### src/rtl/debounce_or3_pkg.sv
// Shared constants and helpers for the three-channel debounced OR.
package debounce_or3_pkg;

  localparam int DEBOUNCE_CYCLES_DEF = 4;
  localparam int NUM_CH              = 3;

  // Counter width that can hold 0..n-1; never less than one bit.
  function automatic int cnt_width(input int n);
    return (n <= 2) ? 1 : $clog2(n);
  endfunction

endpackage

### src/rtl/debounce_or3_if.sv
// Raw channel inputs, debounced outputs and the event handshake.
interface debounce_or3_if;
  import debounce_or3_pkg::*;

  logic                a;
  logic                b;
  logic                c;
  logic                evt_ack;
  logic                y;
  logic [NUM_CH-1:0]   src;
  logic                y_rise;
  logic                evt_valid;
  logic [NUM_CH-1:0]   evt_src;

  modport master (
    output a, b, c, evt_ack,
    input  y, src, y_rise, evt_valid, evt_src
  );

  modport slave (
    input  a, b, c, evt_ack,
    output y, src, y_rise, evt_valid, evt_src
  );

endinterface

### src/rtl/debounce_or3_bit.sv
// One channel: two-flop synchronizer followed by a consecutive-difference debounce counter.
module debounce_bit
  import debounce_or3_pkg::*;
#(
  parameter int DEBOUNCE_CYCLES = DEBOUNCE_CYCLES_DEF
) (
  input  logic clk,
  input  logic rst,
  input  logic raw_i,
  output logic s_o
);

  localparam int CNT_W = cnt_width(DEBOUNCE_CYCLES);
  localparam logic [CNT_W-1:0] CNT_MAX = CNT_W'(DEBOUNCE_CYCLES - 1);

  logic             sync1_q, sync2_q;
  logic             s_q, s_d;
  logic [CNT_W-1:0] cnt_q, cnt_d;

  always_comb begin
    s_d   = s_q;
    cnt_d = '0;
    if (sync2_q != s_q) begin
      if (cnt_q == CNT_MAX) begin
        s_d = sync2_q;
      end else begin
        cnt_d = cnt_q + 1'b1;
      end
    end
  end

  always_ff @(posedge clk or posedge rst) begin
    if (rst) begin
      sync1_q <= 1'b0;
      sync2_q <= 1'b0;
      s_q     <= 1'b0;
      cnt_q   <= '0;
    end else begin
      sync1_q <= raw_i;
      sync2_q <= sync1_q;
      s_q     <= s_d;
      cnt_q   <= cnt_d;
    end
  end

  assign s_o = s_q;

endmodule

### src/rtl/debounce_or3.sv
// Three debounced channels ORed together, with rising-edge detect and a sticky event latch.
module debounce_or3
  import debounce_or3_pkg::*;
#(
  parameter int DEBOUNCE_CYCLES = DEBOUNCE_CYCLES_DEF
) (
  input  logic           clk,
  input  logic           rst,
  debounce_or3_if.slave  bus
);

  logic [NUM_CH-1:0] raw;
  logic [NUM_CH-1:0] s;
  logic              y;
  logic              y_rise;
  logic              y_q;
  logic              evt_valid_q, evt_valid_d;
  logic [NUM_CH-1:0] evt_src_q, evt_src_d;

  assign raw = {bus.c, bus.b, bus.a};

  for (genvar ch = 0; ch < NUM_CH; ch++) begin : g_ch
    debounce_bit #(
      .DEBOUNCE_CYCLES (DEBOUNCE_CYCLES)
    ) u_bit (
      .clk   (clk),
      .rst   (rst),
      .raw_i (raw[ch]),
      .s_o   (s[ch])
    );
  end

  // Outputs depend only on the stable levels, never on the raw pins.
  assign y      = |s;
  assign y_rise = y & ~y_q;

  // A new event takes priority over a simultaneous acknowledge.
  always_comb begin
    evt_valid_d = evt_valid_q;
    evt_src_d   = evt_src_q;
    if (y_rise) begin
      evt_valid_d = 1'b1;
      evt_src_d   = s;
    end else if (bus.evt_ack) begin
      evt_valid_d = 1'b0;
    end
  end

  always_ff @(posedge clk or posedge rst) begin
    if (rst) begin
      y_q         <= 1'b0;
      evt_valid_q <= 1'b0;
      evt_src_q   <= '0;
    end else begin
      y_q         <= y;
      evt_valid_q <= evt_valid_d;
      evt_src_q   <= evt_src_d;
    end
  end

  assign bus.y         = y;
  assign bus.src       = s;
  assign bus.y_rise    = y_rise;
  assign bus.evt_valid = evt_valid_q;
  assign bus.evt_src   = evt_src_q;

endmodule

### src/flat_wrapper.sv
// flat-port wrapper written by rule: the top's interface ports become plain ports
module debounce_or3_flat import debounce_or3_pkg::*;
#(
  parameter int DEBOUNCE_CYCLES = DEBOUNCE_CYCLES_DEF
)
  (clk, rst, bus_a, bus_b, bus_c, bus_evt_ack, bus_y, bus_src, bus_y_rise, bus_evt_valid, bus_evt_src);
  debounce_or3_if bus_i ();
  input  logic clk;
  input  logic rst;
  input wire logic [$bits(bus_i.a)-1:0] bus_a;
  input wire logic [$bits(bus_i.b)-1:0] bus_b;
  input wire logic [$bits(bus_i.c)-1:0] bus_c;
  input wire logic [$bits(bus_i.evt_ack)-1:0] bus_evt_ack;
  output wire logic [$bits(bus_i.y)-1:0] bus_y;
  output wire logic [$bits(bus_i.src)-1:0] bus_src;
  output wire logic [$bits(bus_i.y_rise)-1:0] bus_y_rise;
  output wire logic [$bits(bus_i.evt_valid)-1:0] bus_evt_valid;
  output wire logic [$bits(bus_i.evt_src)-1:0] bus_evt_src;
  assign bus_i.a = bus_a;
  assign bus_i.b = bus_b;
  assign bus_i.c = bus_c;
  assign bus_i.evt_ack = bus_evt_ack;
  assign bus_y = bus_i.y;
  assign bus_src = bus_i.src;
  assign bus_y_rise = bus_i.y_rise;
  assign bus_evt_valid = bus_i.evt_valid;
  assign bus_evt_src = bus_i.evt_src;
  debounce_or3 #(.DEBOUNCE_CYCLES(DEBOUNCE_CYCLES)) u_core (.clk(clk), .rst(rst), .bus(bus_i));
endmodule
### config.mk
export PLATFORM = ihp-sg13g2
export DESIGN_NAME = debounce_or3_flat
export DESIGN_NICKNAME = d
export VERILOG_FILES = /design/src/rtl/debounce_or3_pkg.sv /design/src/rtl/debounce_or3_if.sv /design/src/rtl/debounce_or3_bit.sv /design/src/rtl/debounce_or3.sv /design/src/flat_wrapper.sv
export SDC_FILE = /design/constraint.sdc
export NUM_CORES = 1
export LEC_CHECK = 0
export BUFFER_PORTS_ARGS = -buffer_cell sg13g2_buf_4
export CAP_MARGIN = 20
export CORE_AREA = 18 18 81 84
export CTS_BUF_LIST = sg13g2_buf_16
export DETAILED_ROUTE_END_ITERATION = 6
export DIE_AREA = 0 0 99 102
export MAX_ROUTING_LAYER = Metal4
export PLACE_DENSITY_LB_ADDON = 0.2
export SKIP_CTS_REPAIR_TIMING = 1
export SLEW_MARGIN = 20
export SYNTH_ARGS = -nofsm -noshare
export SYNTH_HDL_FRONTEND = slang
export SYNTH_HIERARCHICAL = 1
export SYNTH_SLANG_ARGS = --single-unit
### constraint.sdc
create_clock -name clk -period 0.8 [get_ports clk]
set_clock_uncertainty 0.05 [all_clocks]
set_input_delay 0.04 -clock clk [delete_from_list [all_inputs] [get_ports clk]]
set_output_delay 0.04 -clock clk [all_outputs]
set_load 0.05 [all_outputs]
==> flow_summary_export.csv, run 1 <==
group,metric,value,unit
global_routing,grt_start_max_net_pins,8,
timing,final.min_clock_period,0.748,ns
drt,drt-total-wl,1930,µm
worst_setup_path,reg2reg_to,"u_core/bus.evt_src[2]",
power_and_ir_drop,power.total,4.29,mW
power_and_ir_drop,power.switching_fraction,25.4,%
final_layout,layout.area.seq,985,µm²
timing,max_freq,1.34,GHz
final_layout,post-route-cell-area,1930,µm²
placement,post-place-cells,71,
clock_network,clock_sink_count,20,
timing,fin_tns_setup,0,ns
timing,period_share,93.5,%
floorplan,core_footprint,4010,µm²
drt,routed_wire_length_per_instance,22.2,µm
synth,syn_area_per_cell,24.4,µm²
synth,synth_top_cell_area_share,70.5,%
clock_network,root_buffer,"buf_16",
power_and_ir_drop,pwr_cell_area,2220,nW/µm²
clock_network,clkTransAtPathRegs,0.02,ns
timing,slew-limit-headroom,94.1,%
final_layout,multi_input_area,381,µm²
clock_network,h-tree-depth,2,
floorplan,tap_cells,0,
final_layout,area_growth_syn_to_layout,39.2,%
global_routing,grt_pass1_wl,2830,µm
synth,synth.yosys.seq_area_share,70.5,%
floorplan,die_area,10100,µm²
floorplan,initial_utilization,34.7,%
final_layout,fin_nets,93,
final_layout,fillCellCount,218,
placement,gp_congestion,0.580,
synth,post-synth-top-count-cell,"dfrbpq_1",
worst_setup_path,type_of_origin_of_the_critical_path,"register",
drt,first_pass_detailed_route_iteration_total,3,
power_and_ir_drop,internal_power_contribution,3.20,mW
placement,portBuffers,14,
timing,final_max_slew_viol_count,0,
min_path,timing.hold.worst.start,"bus_evt_ack",
global_routing,grt_pass1_vias,494,
synth,yosys_most_used_dff,"dfrbpq_1",
worst_setup_path,worst_path_class_setup,"reg2out",
global_routing,antenna_violations_before_repair,0,
worst_setup_path,worst_path_max_delay_cell,"dfrbpq_2",
final_layout,layout-drive-gt1-share,32.2,%
worst_setup_path,rr_worst_depth,2,
clock_network,cts_tree,"built",
drt,route.detailed.vias_per_inst,5.41,
power_and_ir_drop,net_switching_power_of_the_design,1.09,mW
worst_setup_path,timing.critical_path.required,0.71,ns
synth,cell_count_after_synthesis,57,
power_and_ir_drop,power.share.clock,28.7,%
synth,synthDominantAreaCellType,"dfrbpq_1",
synth,most_area_consuming_cells_after_synthesis,"dfrbpq_1 (70%), mux2_1 (7.8%), xnor2_1 (6.3%)",
worst_setup_path,timing.critical_path.buf_inv,2,
synth,yosys_warnings,7,
placement,detailedPlacementHpwl,1350,µm
min_path,hold_path_class,"in2reg",
floorplan,overall_die_height,102,µm
power_and_ir_drop,power_frac_seq,46.0,%
placement,placedInstanceArea,1600,µm²
clock_network,clock_latency,0.13,ns
drt,routed-via-count,471,
global_routing,gr-total-overflow,0,
worst_setup_path,r2r-start,"u_core/y_q",
final_layout,fin_cells,87,
flow_run,cap_violations,0,
timing,hold_viol_final,0,
floorplan,die_width,99,µm
timing,timing_worst_slew_pin_value,0.148,ns
min_path,worst_hold_path.endpoint,"u_core/bus.evt_valid",
synth,synth_cell_type_count,11,
worst_setup_path,critical_path.cell_chain,"nor3_2 > inv_2 > buf_4",
worst_setup_path,cp_data_arrival_time,0.66,ns
clock_network,clock_buffers_created_by_tritoncts,5,
timing,final_number_of_setup_violating_endpoints,0,
worst_setup_path,endpoint_kind,"output pin",
synth,synth_area,1390,µm²
worst_setup_path,max_stage_delay,0.20,ns
power_and_ir_drop,power.ir.vdd_worst,9.77,mV
floorplan,row_count,17,
drt,ant_nets,0,
min_path,timing.hold.worst_path_depth,3,
power_and_ir_drop,combinational_cell_fraction_of_total_power,25.3,%
synth,ys_top_cells_by_count,"dfrbpq_1 (20), nor2_1 (8), inv_1 (6), mux2_1 (6), xnor2_1 (6)",
drt,remaining_drc_errors,0,
timing,setup_repair_after_global_routing_missed_its_margin,"no",
worst_setup_path,critical_path.max_fanout,6,
power_and_ir_drop,cellLeakagePower,147,nW
worst_setup_path,critical-path-top-delay-family,"flip-flops",
clock_network,cts_buffer_depth,2,
timing,number_of_max_fanout_violations_in_the_final_report,0,
synth,postSynthRegisterBits,20,
run_status,outcome,"finished, final reports clean",
worst_setup_path,regToRegSetupSlack,0.08,ns
floorplan,io_pins,15,
final_layout,diodes,0,
drt,drt-initial-drc-count,19,
synth,synth_fp_nets,63,
global_routing,global_route_usage_over_all_layers,3.93,%
power groups by stage:
stage          clock, mW  combinational (mW)  sequential, mW
3_5_place_dp           0               0.978            2.00
4_1_cts             1.25               0.987            1.99
2_1_floorplan          0               0.451            2.18
3_3_place_gp           0               0.980            1.99
6_report            1.23                1.09            1.97
5_1_grt             1.30                1.17            2.00
routing by layer:
layer | GRT usage (%) | vias to the layer above | wire [µm]
Metal5 | - | - | 0
Metal3 | 6.02 | 0 | 1050
Metal2 | 5.22 | 215 | 878
Metal1 | - | 256 | -
Metal4 | 0 | 0 | 0
worst min-delay path: cells and delay by family:
family	cells	cell delay, ns
compound gates	1	0.05
buf+inv	1	0.06
simple gates	1	0.07
how the worst max path moves through the flow:
stage,start,endpoint,slack (ns),depth (start not counted)
after floorplan,u_core/g_ch[1].u_bit/s_o,bus_y_rise,-0.07,2
after global placement,u_core/y_q,u_core/bus.evt_src[1],0.13,2
after detailed placement,u_core/y_q,u_core/bus.evt_src[0],0.12,2
after CTS,u_core/g_ch[1].u_bit/s_o,bus_y_rise,0.001,3
after global routing,u_core/g_ch[0].u_bit/s_o,bus_y_rise,0.001,3
final,u_core/g_ch[2].u_bit/s_o,bus_y,0.05,3
cell families (layout without fill, tap and decap cells):
logic type	Yosys count	after routing	share of synthesized area (%)
DFF	20	20	70.5
AOI/OAI and AO/OA	4	4	3.39
muxes	6	6	7.83
buffers and inverters	6	36	2.35
and+or+nand+nor	15	15	9.66
xor gates and xnor gates	6	6	6.27
final cells by class:
class                   count  area share [%]
repair buffers             23            15.3
clock inverters             2           0.563
multi-input cells          31            19.7
clock buffers               5            11.7
flip-flops and latches     20            50.9
inverters                   6            1.78
cell usage in the layout (no fill, tap or decap):
| cell | instances |
|---|---|
| nor2b_1 | 2 |
| nand2b_1 | 1 |
| dfrbpq_1 | 17 |
| xnor2_1 | 6 |
| dfrbpq_2 | 3 |
| inv_2 | 1 |
| buf_1 | 6 |
| dlygate4sd3_1 | 3 |
| nor3_2 | 1 |
| mux2_1 | 6 |
| a21o_1 | 3 |
| buf_16 | 5 |
| nor2_1 | 7 |
| nand2_2 | 3 |
| inv_1 | 7 |
| nor2_2 | 1 |
| buf_4 | 14 |
| o21ai_1 | 1 |
stage by stage:
stage               hold WS (ns)  utilization (%)  setup slack, ns
finish                    0.0713             48.2           0.0520
global route              0.0753             48.2          0.00111
CTS                      -0.0655             45.8          0.00128
detailed placement        0.0820             39.9            0.118
global placement          0.0821             39.9            0.130
floorplan                 0.0222                -          -0.0723
state kept, by name, summed over array words and instances (netlist names):
name and flops:
u_core/g_ch.u_bit/sync1_q 3, u_core/bus.evt_src 3, u_core/g_ch.u_bit/sync2_q 3, u_core/y_q 1, u_core/bus.evt_valid 1, u_core/g_ch.u_bit/cnt_q 6, u_core/g_ch.u_bit/s_o 3
Note: power is estimated with default switching activity, not from simulation.
==> run 2, diff against run 1 <==
Settings changed: PLACE_DENSITY_LB_ADDON 0.2 to not set, TNS_END_PERCENT set to 5.
==> run 2 against run 1 <==
Count of clock-buffer cells in the layout unchanged. Die area did not move. Core utilization shrank 1.3 points. Worst setup slack improved by 0.0014 ns. Sequential share of layout area is 1.4 points higher. Clock power is 3% lower. Worst hold slack lost 0.012 ns. Routed wire length shrank 6.4%. Flip-flop and latch count stayed put. Non-clock buffer count down 5. Via count shrank 8.3%. Sequential power barely moved. Critical path type unchanged. Largest power group unchanged. Highest routed layer is now Metal4.
==> flow_summary_export.csv, run 2 (synthesis gave the netlist of run 1 again) <==
group,metric,value,unit
run_status,outcome,"finished, final reports clean",
final_layout,finish.utilization,46.9,%
floorplan,initial_utilization,34.7,%
power_and_ir_drop,pwr_cell_area,2220,nW/µm²
worst_setup_path,regToRegSetupSlack,0.11,ns
clock_network,clock_latency,0.13,ns
worst_setup_path,critical_path.cell_chain,"nor3_2 > inv_1 > buf_4",
min_path,hold_path_class,"in2reg",
worst_setup_path,endpoint_kind,"output pin",
drt,remaining_drc_errors,0,
worst_setup_path,cp_data_arrival_time,0.66,ns
global_routing,global_route_usage_over_all_layers,4.02,%
clock_network,h-tree-depth,2,
timing,slew-limit-headroom,94.5,%
timing,final_max_slew_viol_count,0,
drt,routed_wire_length_per_instance,22.6,µm
timing,period_share,93.3,%
worst_setup_path,critical_path.max_fanout,7,
global_routing,grt_start_max_net_pins,8,
final_layout,fin_nets,88,
timing,hold_viol_final,0,
placement,portBuffers,14,
placement,placedInstanceArea,1590,µm²
clock_network,cts_buffer_depth,2,
final_layout,diodes,0,
worst_setup_path,type_of_origin_of_the_critical_path,"register",
timing,final.min_clock_period,0.747,ns
worst_setup_path,max_stage_delay,0.22,ns
placement,detailedPlacementHpwl,1410,µm
floorplan,die_width,99,µm
clock_network,clock_buffers_created_by_tritoncts,5,
worst_setup_path,worst_path_max_delay_cell,"dfrbpq_2",
final_layout,number_of_flip_flops_in_the_largest_register,6,
timing,number_of_max_fanout_violations_in_the_final_report,0,
final_layout,layout-drive-gt1-share,32.5,%
clock_network,root_buffer,"buf_16",
global_routing,grt_pass1_vias,480,
placement,gp_congestion,0.566,
drt,routed-via-count,432,
drt,route.detailed.vias_per_inst,5.40,
drt,drt-initial-drc-count,9,
drt,first_pass_detailed_route_iteration_total,2,
floorplan,die_area,10100,µm²
final_layout,fillCellCount,228,
floorplan,tap_cells,0,
final_layout,post-route-cell-area,1880,µm²
floorplan,io_pins,15,
placement,dp_worst_setup_slack,0.121,ns
timing,max_freq,1.34,GHz
clock_network,cts_tree,"built",
final_layout,top_register,"u_core/g_ch.u_bit/cnt_q",
timing,timing_worst_slew_pin_value,0.138,ns
drt,ant_nets,0,
final_layout,leading_cell_type_in_the_layout_fill_and_taps_excluded,"dfrbpq_1",
global_routing,antenna_violations_before_repair,0,
floorplan,row_count,17,
flow_run,cap_violations,0,
clock_network,clock_sink_count,20,
clock_network,clkTransAtPathRegs,0.02,ns
final_layout,mostFrequentLayoutCells,"dfrbpq_1 (17), buf_4 (14), nor2_1 (8)",
global_routing,gr-total-overflow,0,
floorplan,core_footprint,4010,µm²
worst_setup_path,rr_worst_depth,2,
power_and_ir_drop,cellLeakagePower,149,nW
drt,drt-total-wl,1810,µm
timing,postLayoutSetupSlackWorst,0.0534,ns
power_and_ir_drop,power.ir.vdd_worst,12.2,mV
min_path,timing.hold.worst_path_depth,3,
final_layout,area_growth_syn_to_layout,35.4,%
worst_setup_path,worst_path_class_setup,"reg2out",
floorplan,overall_die_height,102,µm
timing,final_number_of_setup_violating_endpoints,0,
global_routing,grt_pass1_wl,2980,µm
worst_setup_path,timing.critical_path.required,0.71,ns
[run 2: worst max-delay path, delay by kind of cell (launching register included)]
family / cells / cell delay (ns)
DFF: 1 / 0.22
buffers and inverters: 2 / 0.18
and+or+nand+nor: 1 / 0.13
[run 2: final timing paths]
path | startpoint | to
min in group asynchronous | rst | u_core/g_ch[1].u_bit/s_o
setup / recovery | u_core/g_ch[2].u_bit/s_o | bus_y
hold / removal | bus_evt_ack | u_core/bus.evt_valid
max in group asynchronous | rst | u_core/y_q
setup reg to reg | u_core/y_q | u_core/bus.evt_src[1]
hold reg to reg | u_core/g_ch[2].u_bit/sync1_q | u_core/g_ch[2].u_bit/sync2_q
[run 2: stage by stage]
| step | hold slack (ns) | power [mW] | setup TNS (ns) | instances |
|---|---|---|---|---|
| final | 0.0589 | 4.17 | 0 | 80 |
| after global routing | 0.0693 | 4.34 | -0.0131 | 80 |
| after CTS | -0.0578 | 4.18 | -0.0292 | 76 |
| after detailed placement | 0.0825 | 2.97 | 0 | 71 |
| after global placement | 0.0816 | 2.94 | 0 | 71 |
| after floorplan | 0.0222 | 2.62 | -0.194 | 57 |
[run 2: power breakdown]
group          switching, mW  internal [mW]
sequential             0.222           1.78
combinational          0.516          0.469
clock                  0.284          0.907
total                   1.02           3.15
[run 2: cell type report]
| cell class | count | area (µm²) | area share [%] |
|---|---|---|---|
| Multi-Input combinational cell | 31 | 377 | 20.1 |
| Inverter | 6 | 32.7 | 1.74 |
| Timing Repair Buffer | 18 | 259 | 13.8 |
| Clock buffer | 5 | 227 | 12.1 |
| Sequential cell | 20 | 985 | 52.4 |
[run 2: routing by layer]
| layer | vias to the layer above | routed length, µm | global-route usage, % |
|---|---|---|---|
| Metal5 | - | 0 | - |
| Metal4 | 0 | 10 | 0 |
| Metal1 | 245 | - | - |
| Metal3 | 2 | 920 | 5.31 |
| Metal2 | 185 | 873 | 6.39 |
==> run 3, diff against run 2 <==
Clock period 0.8 ns to 0.93 ns, I/O delays scaled along.
==> run 3 against run 2 <==
Sequential power is 15% lower. Cell count is 1.3% lower. Via count is 0.69% higher. Routed wire length is 0.50% lower. Critical path depth stayed put. Flip-flop and latch count stayed put. Worst hold slack better by 0.0071 ns. Die area stayed put. Global-route usage is 0.10 points higher. First-iteration DRC count is 44% lower. Sequential share of layout area is 0.065 points higher. Highest routed layer unchanged.
==> flow_summary_export.csv, run 3 (synthesis gave the netlist of run 1 again) <==
group,metric,value,unit
floorplan,die_area,10100,µm²
timing,final_max_slew_viol_count,0,
floorplan,io_pins,15,
floorplan,overall_die_height,102,µm
floorplan,core_footprint,4010,µm²
clock_network,clkTransAtPathRegs,0.02,ns
placement,gp_congestion,0.566,
worst_setup_path,critical_path.cell_chain,"nor3_2 > inv_1 > buf_4",
drt,drt-metal2-wl,839,µm
min_path,timing.hold.worst.start,"bus_evt_ack",
clock_network,clock_buffers_created_by_tritoncts,5,
min_path,timing.hold.worst_path_depth,3,
min_path,hold_path_class,"in2reg",
placement,post-place-cells,71,
drt,drt-total-wl,1800,µm
worst_setup_path,critical_path.max_fanout,7,
timing,slew-limit-headroom,93.6,%
timing,fin_worst_hold_slack,0.0660,ns
timing,fin_tns_setup,0,ns
power_and_ir_drop,cellLeakagePower,149,nW
final_layout,area_growth_syn_to_layout,34.5,%
drt,first_pass_detailed_route_iteration_total,4,
clock_network,root_buffer,"buf_16",
drt,routed-via-count,435,
drt,routed_wire_length_per_instance,22.7,µm
worst_setup_path,cp_data_arrival_time,0.71,ns
worst_setup_path,endpoint_kind,"output pin",
final_layout,number_of_flip_flops_in_the_largest_register,6,
clock_network,h-tree-depth,2,
worst_setup_path,rr_worst_depth,2,
worst_setup_path,max_stage_delay,0.24,ns
worst_setup_path,timing.critical_path.required,0.83,ns
drt,remaining_drc_errors,0,
min_path,worst_hold_path.endpoint,"u_core/bus.evt_valid",
final_layout,fin_nets,87,
global_routing,grt_start_max_net_pins,8,
run_status,outcome,"finished, final reports clean",
global_routing,grt_pass1_wl,2970,µm
global_routing,grt_pass1_vias,487,
floorplan,initial_utilization,34.7,%
worst_setup_path,reg2reg_to,"u_core/bus.evt_src[2]",
placement,dp_worst_setup_slack,0.243,ns
final_layout,top_register,"u_core/g_ch.u_bit/cnt_q",
power_and_ir_drop,power.ir.vdd_worst,6.01,mV
timing,postLayoutSetupSlackWorst,0.120,ns
worst_setup_path,r2r-start,"u_core/y_q",
final_layout,post-route-cell-area,1870,µm²
placement,detailedPlacementHpwl,1350,µm
final_layout,mostFrequentLayoutCells,"dfrbpq_1 (20), buf_4 (14), nor2_1 (8)",
drt,drt-initial-drc-count,5,
drt,dr_wl_metal3,947,µm
power_and_ir_drop,pwr_cell_area,1910,nW/µm²
drt,route.metal4.wl,9,µm
final_layout,fin_cells,79,
worst_setup_path,type_of_origin_of_the_critical_path,"register",
clock_network,clock_sink_count,20,
final_layout,layout-drive-gt1-share,29.1,%
power_and_ir_drop,power.total,3.57,mW
timing,period_share,87.0,%
floorplan,tap_cells,0,
timing,setup_repair_after_global_routing_missed_its_margin,"no",
floorplan,row_count,17,
timing,number_of_max_fanout_violations_in_the_final_report,0,
timing,timing_worst_slew_pin_value,0.160,ns
timing,final_number_of_setup_violating_endpoints,0,
drt,route.detailed.vias_per_inst,5.51,
global_routing,antenna_violations_before_repair,0,
global_routing,global_route_usage_over_all_layers,4.12,%
worst_setup_path,regToRegSetupSlack,0.24,ns
final_layout,finish.utilization,46.6,%
final_layout,diodes,0,
timing,max_freq,1.24,GHz
placement,placedInstanceArea,1590,µm²
timing,hold_viol_final,0,
global_routing,gr-total-overflow,0,
final_layout,leading_cell_type_in_the_layout_fill_and_taps_excluded,"dfrbpq_1",
clock_network,clock_latency,0.13,ns
worst_setup_path,worst_path_max_delay_cell,"dfrbpq_1",
clock_network,cts_tree,"built",
worst_setup_path,worst_path_class_setup,"reg2out",
floorplan,die_width,99,µm
timing,final.min_clock_period,0.810,ns
flow_run,cap_violations,0,
clock_network,cts_buffer_depth,2,
placement,portBuffers,14,
drt,ant_nets,0,
-- run 3: cell count changes in the layout (fill, tap and decap cells not counted), sizes merged --
cell,delta
buf,-1
-- run 3: critical path: cells and delay by family (launching register included) --
kind | cells | cell delay (ns)
buffers and inverters | 2 | 0.18
flip-flops | 1 | 0.24
AND/OR/NAND/NOR | 1 | 0.16
-- run 3: routing by layer --
| layer | up-vias | share of wire (%) | global-route usage (%) |
|---|---|---|---|
| Metal5 | - | 0 | - |
| Metal4 | 0 | 0.50 | 0 |
| Metal3 | 2 | 53 | 5.95 |
| Metal2 | 189 | 47 | 5.92 |
| Metal1 | 244 | - | - |
-- run 3: worst max-delay path by stage --
| stage | startpoint | to | slack, ns | cells after the start |
|---|---|---|---|---|
| floorplan | u_core/g_ch[0].u_bit/s_o | bus_y_rise | 0.02 | 2 |
| global placement | u_core/g_ch[0].u_bit/s_o | bus_y_rise | 0.26 | 3 |
| detailed placement | u_core/y_q | u_core/bus.evt_src[2] | 0.24 | 2 |
| CTS | u_core/g_ch[0].u_bit/s_o | bus_y | 0.1 | 3 |
| global route | u_core/g_ch[0].u_bit/s_o | bus_y | 0.04 | 3 |
| finish | u_core/g_ch[0].u_bit/s_o | bus_y | 0.12 | 3 |
-- run 3: final cells by class --
cell class / instances / area, µm²
fill: 233 / 2140
clock buffer: 5 / 227
multi-input combinational: 31 / 377
sequential: 20 / 980
timing repair buffer: 17 / 252
inverter: 6 / 32.7
-- run 3: where the power goes --
group	internal, mW	switching (mW)
sequential	1.51	0.185
combinational	0.397	0.443
clock	0.781	0.254
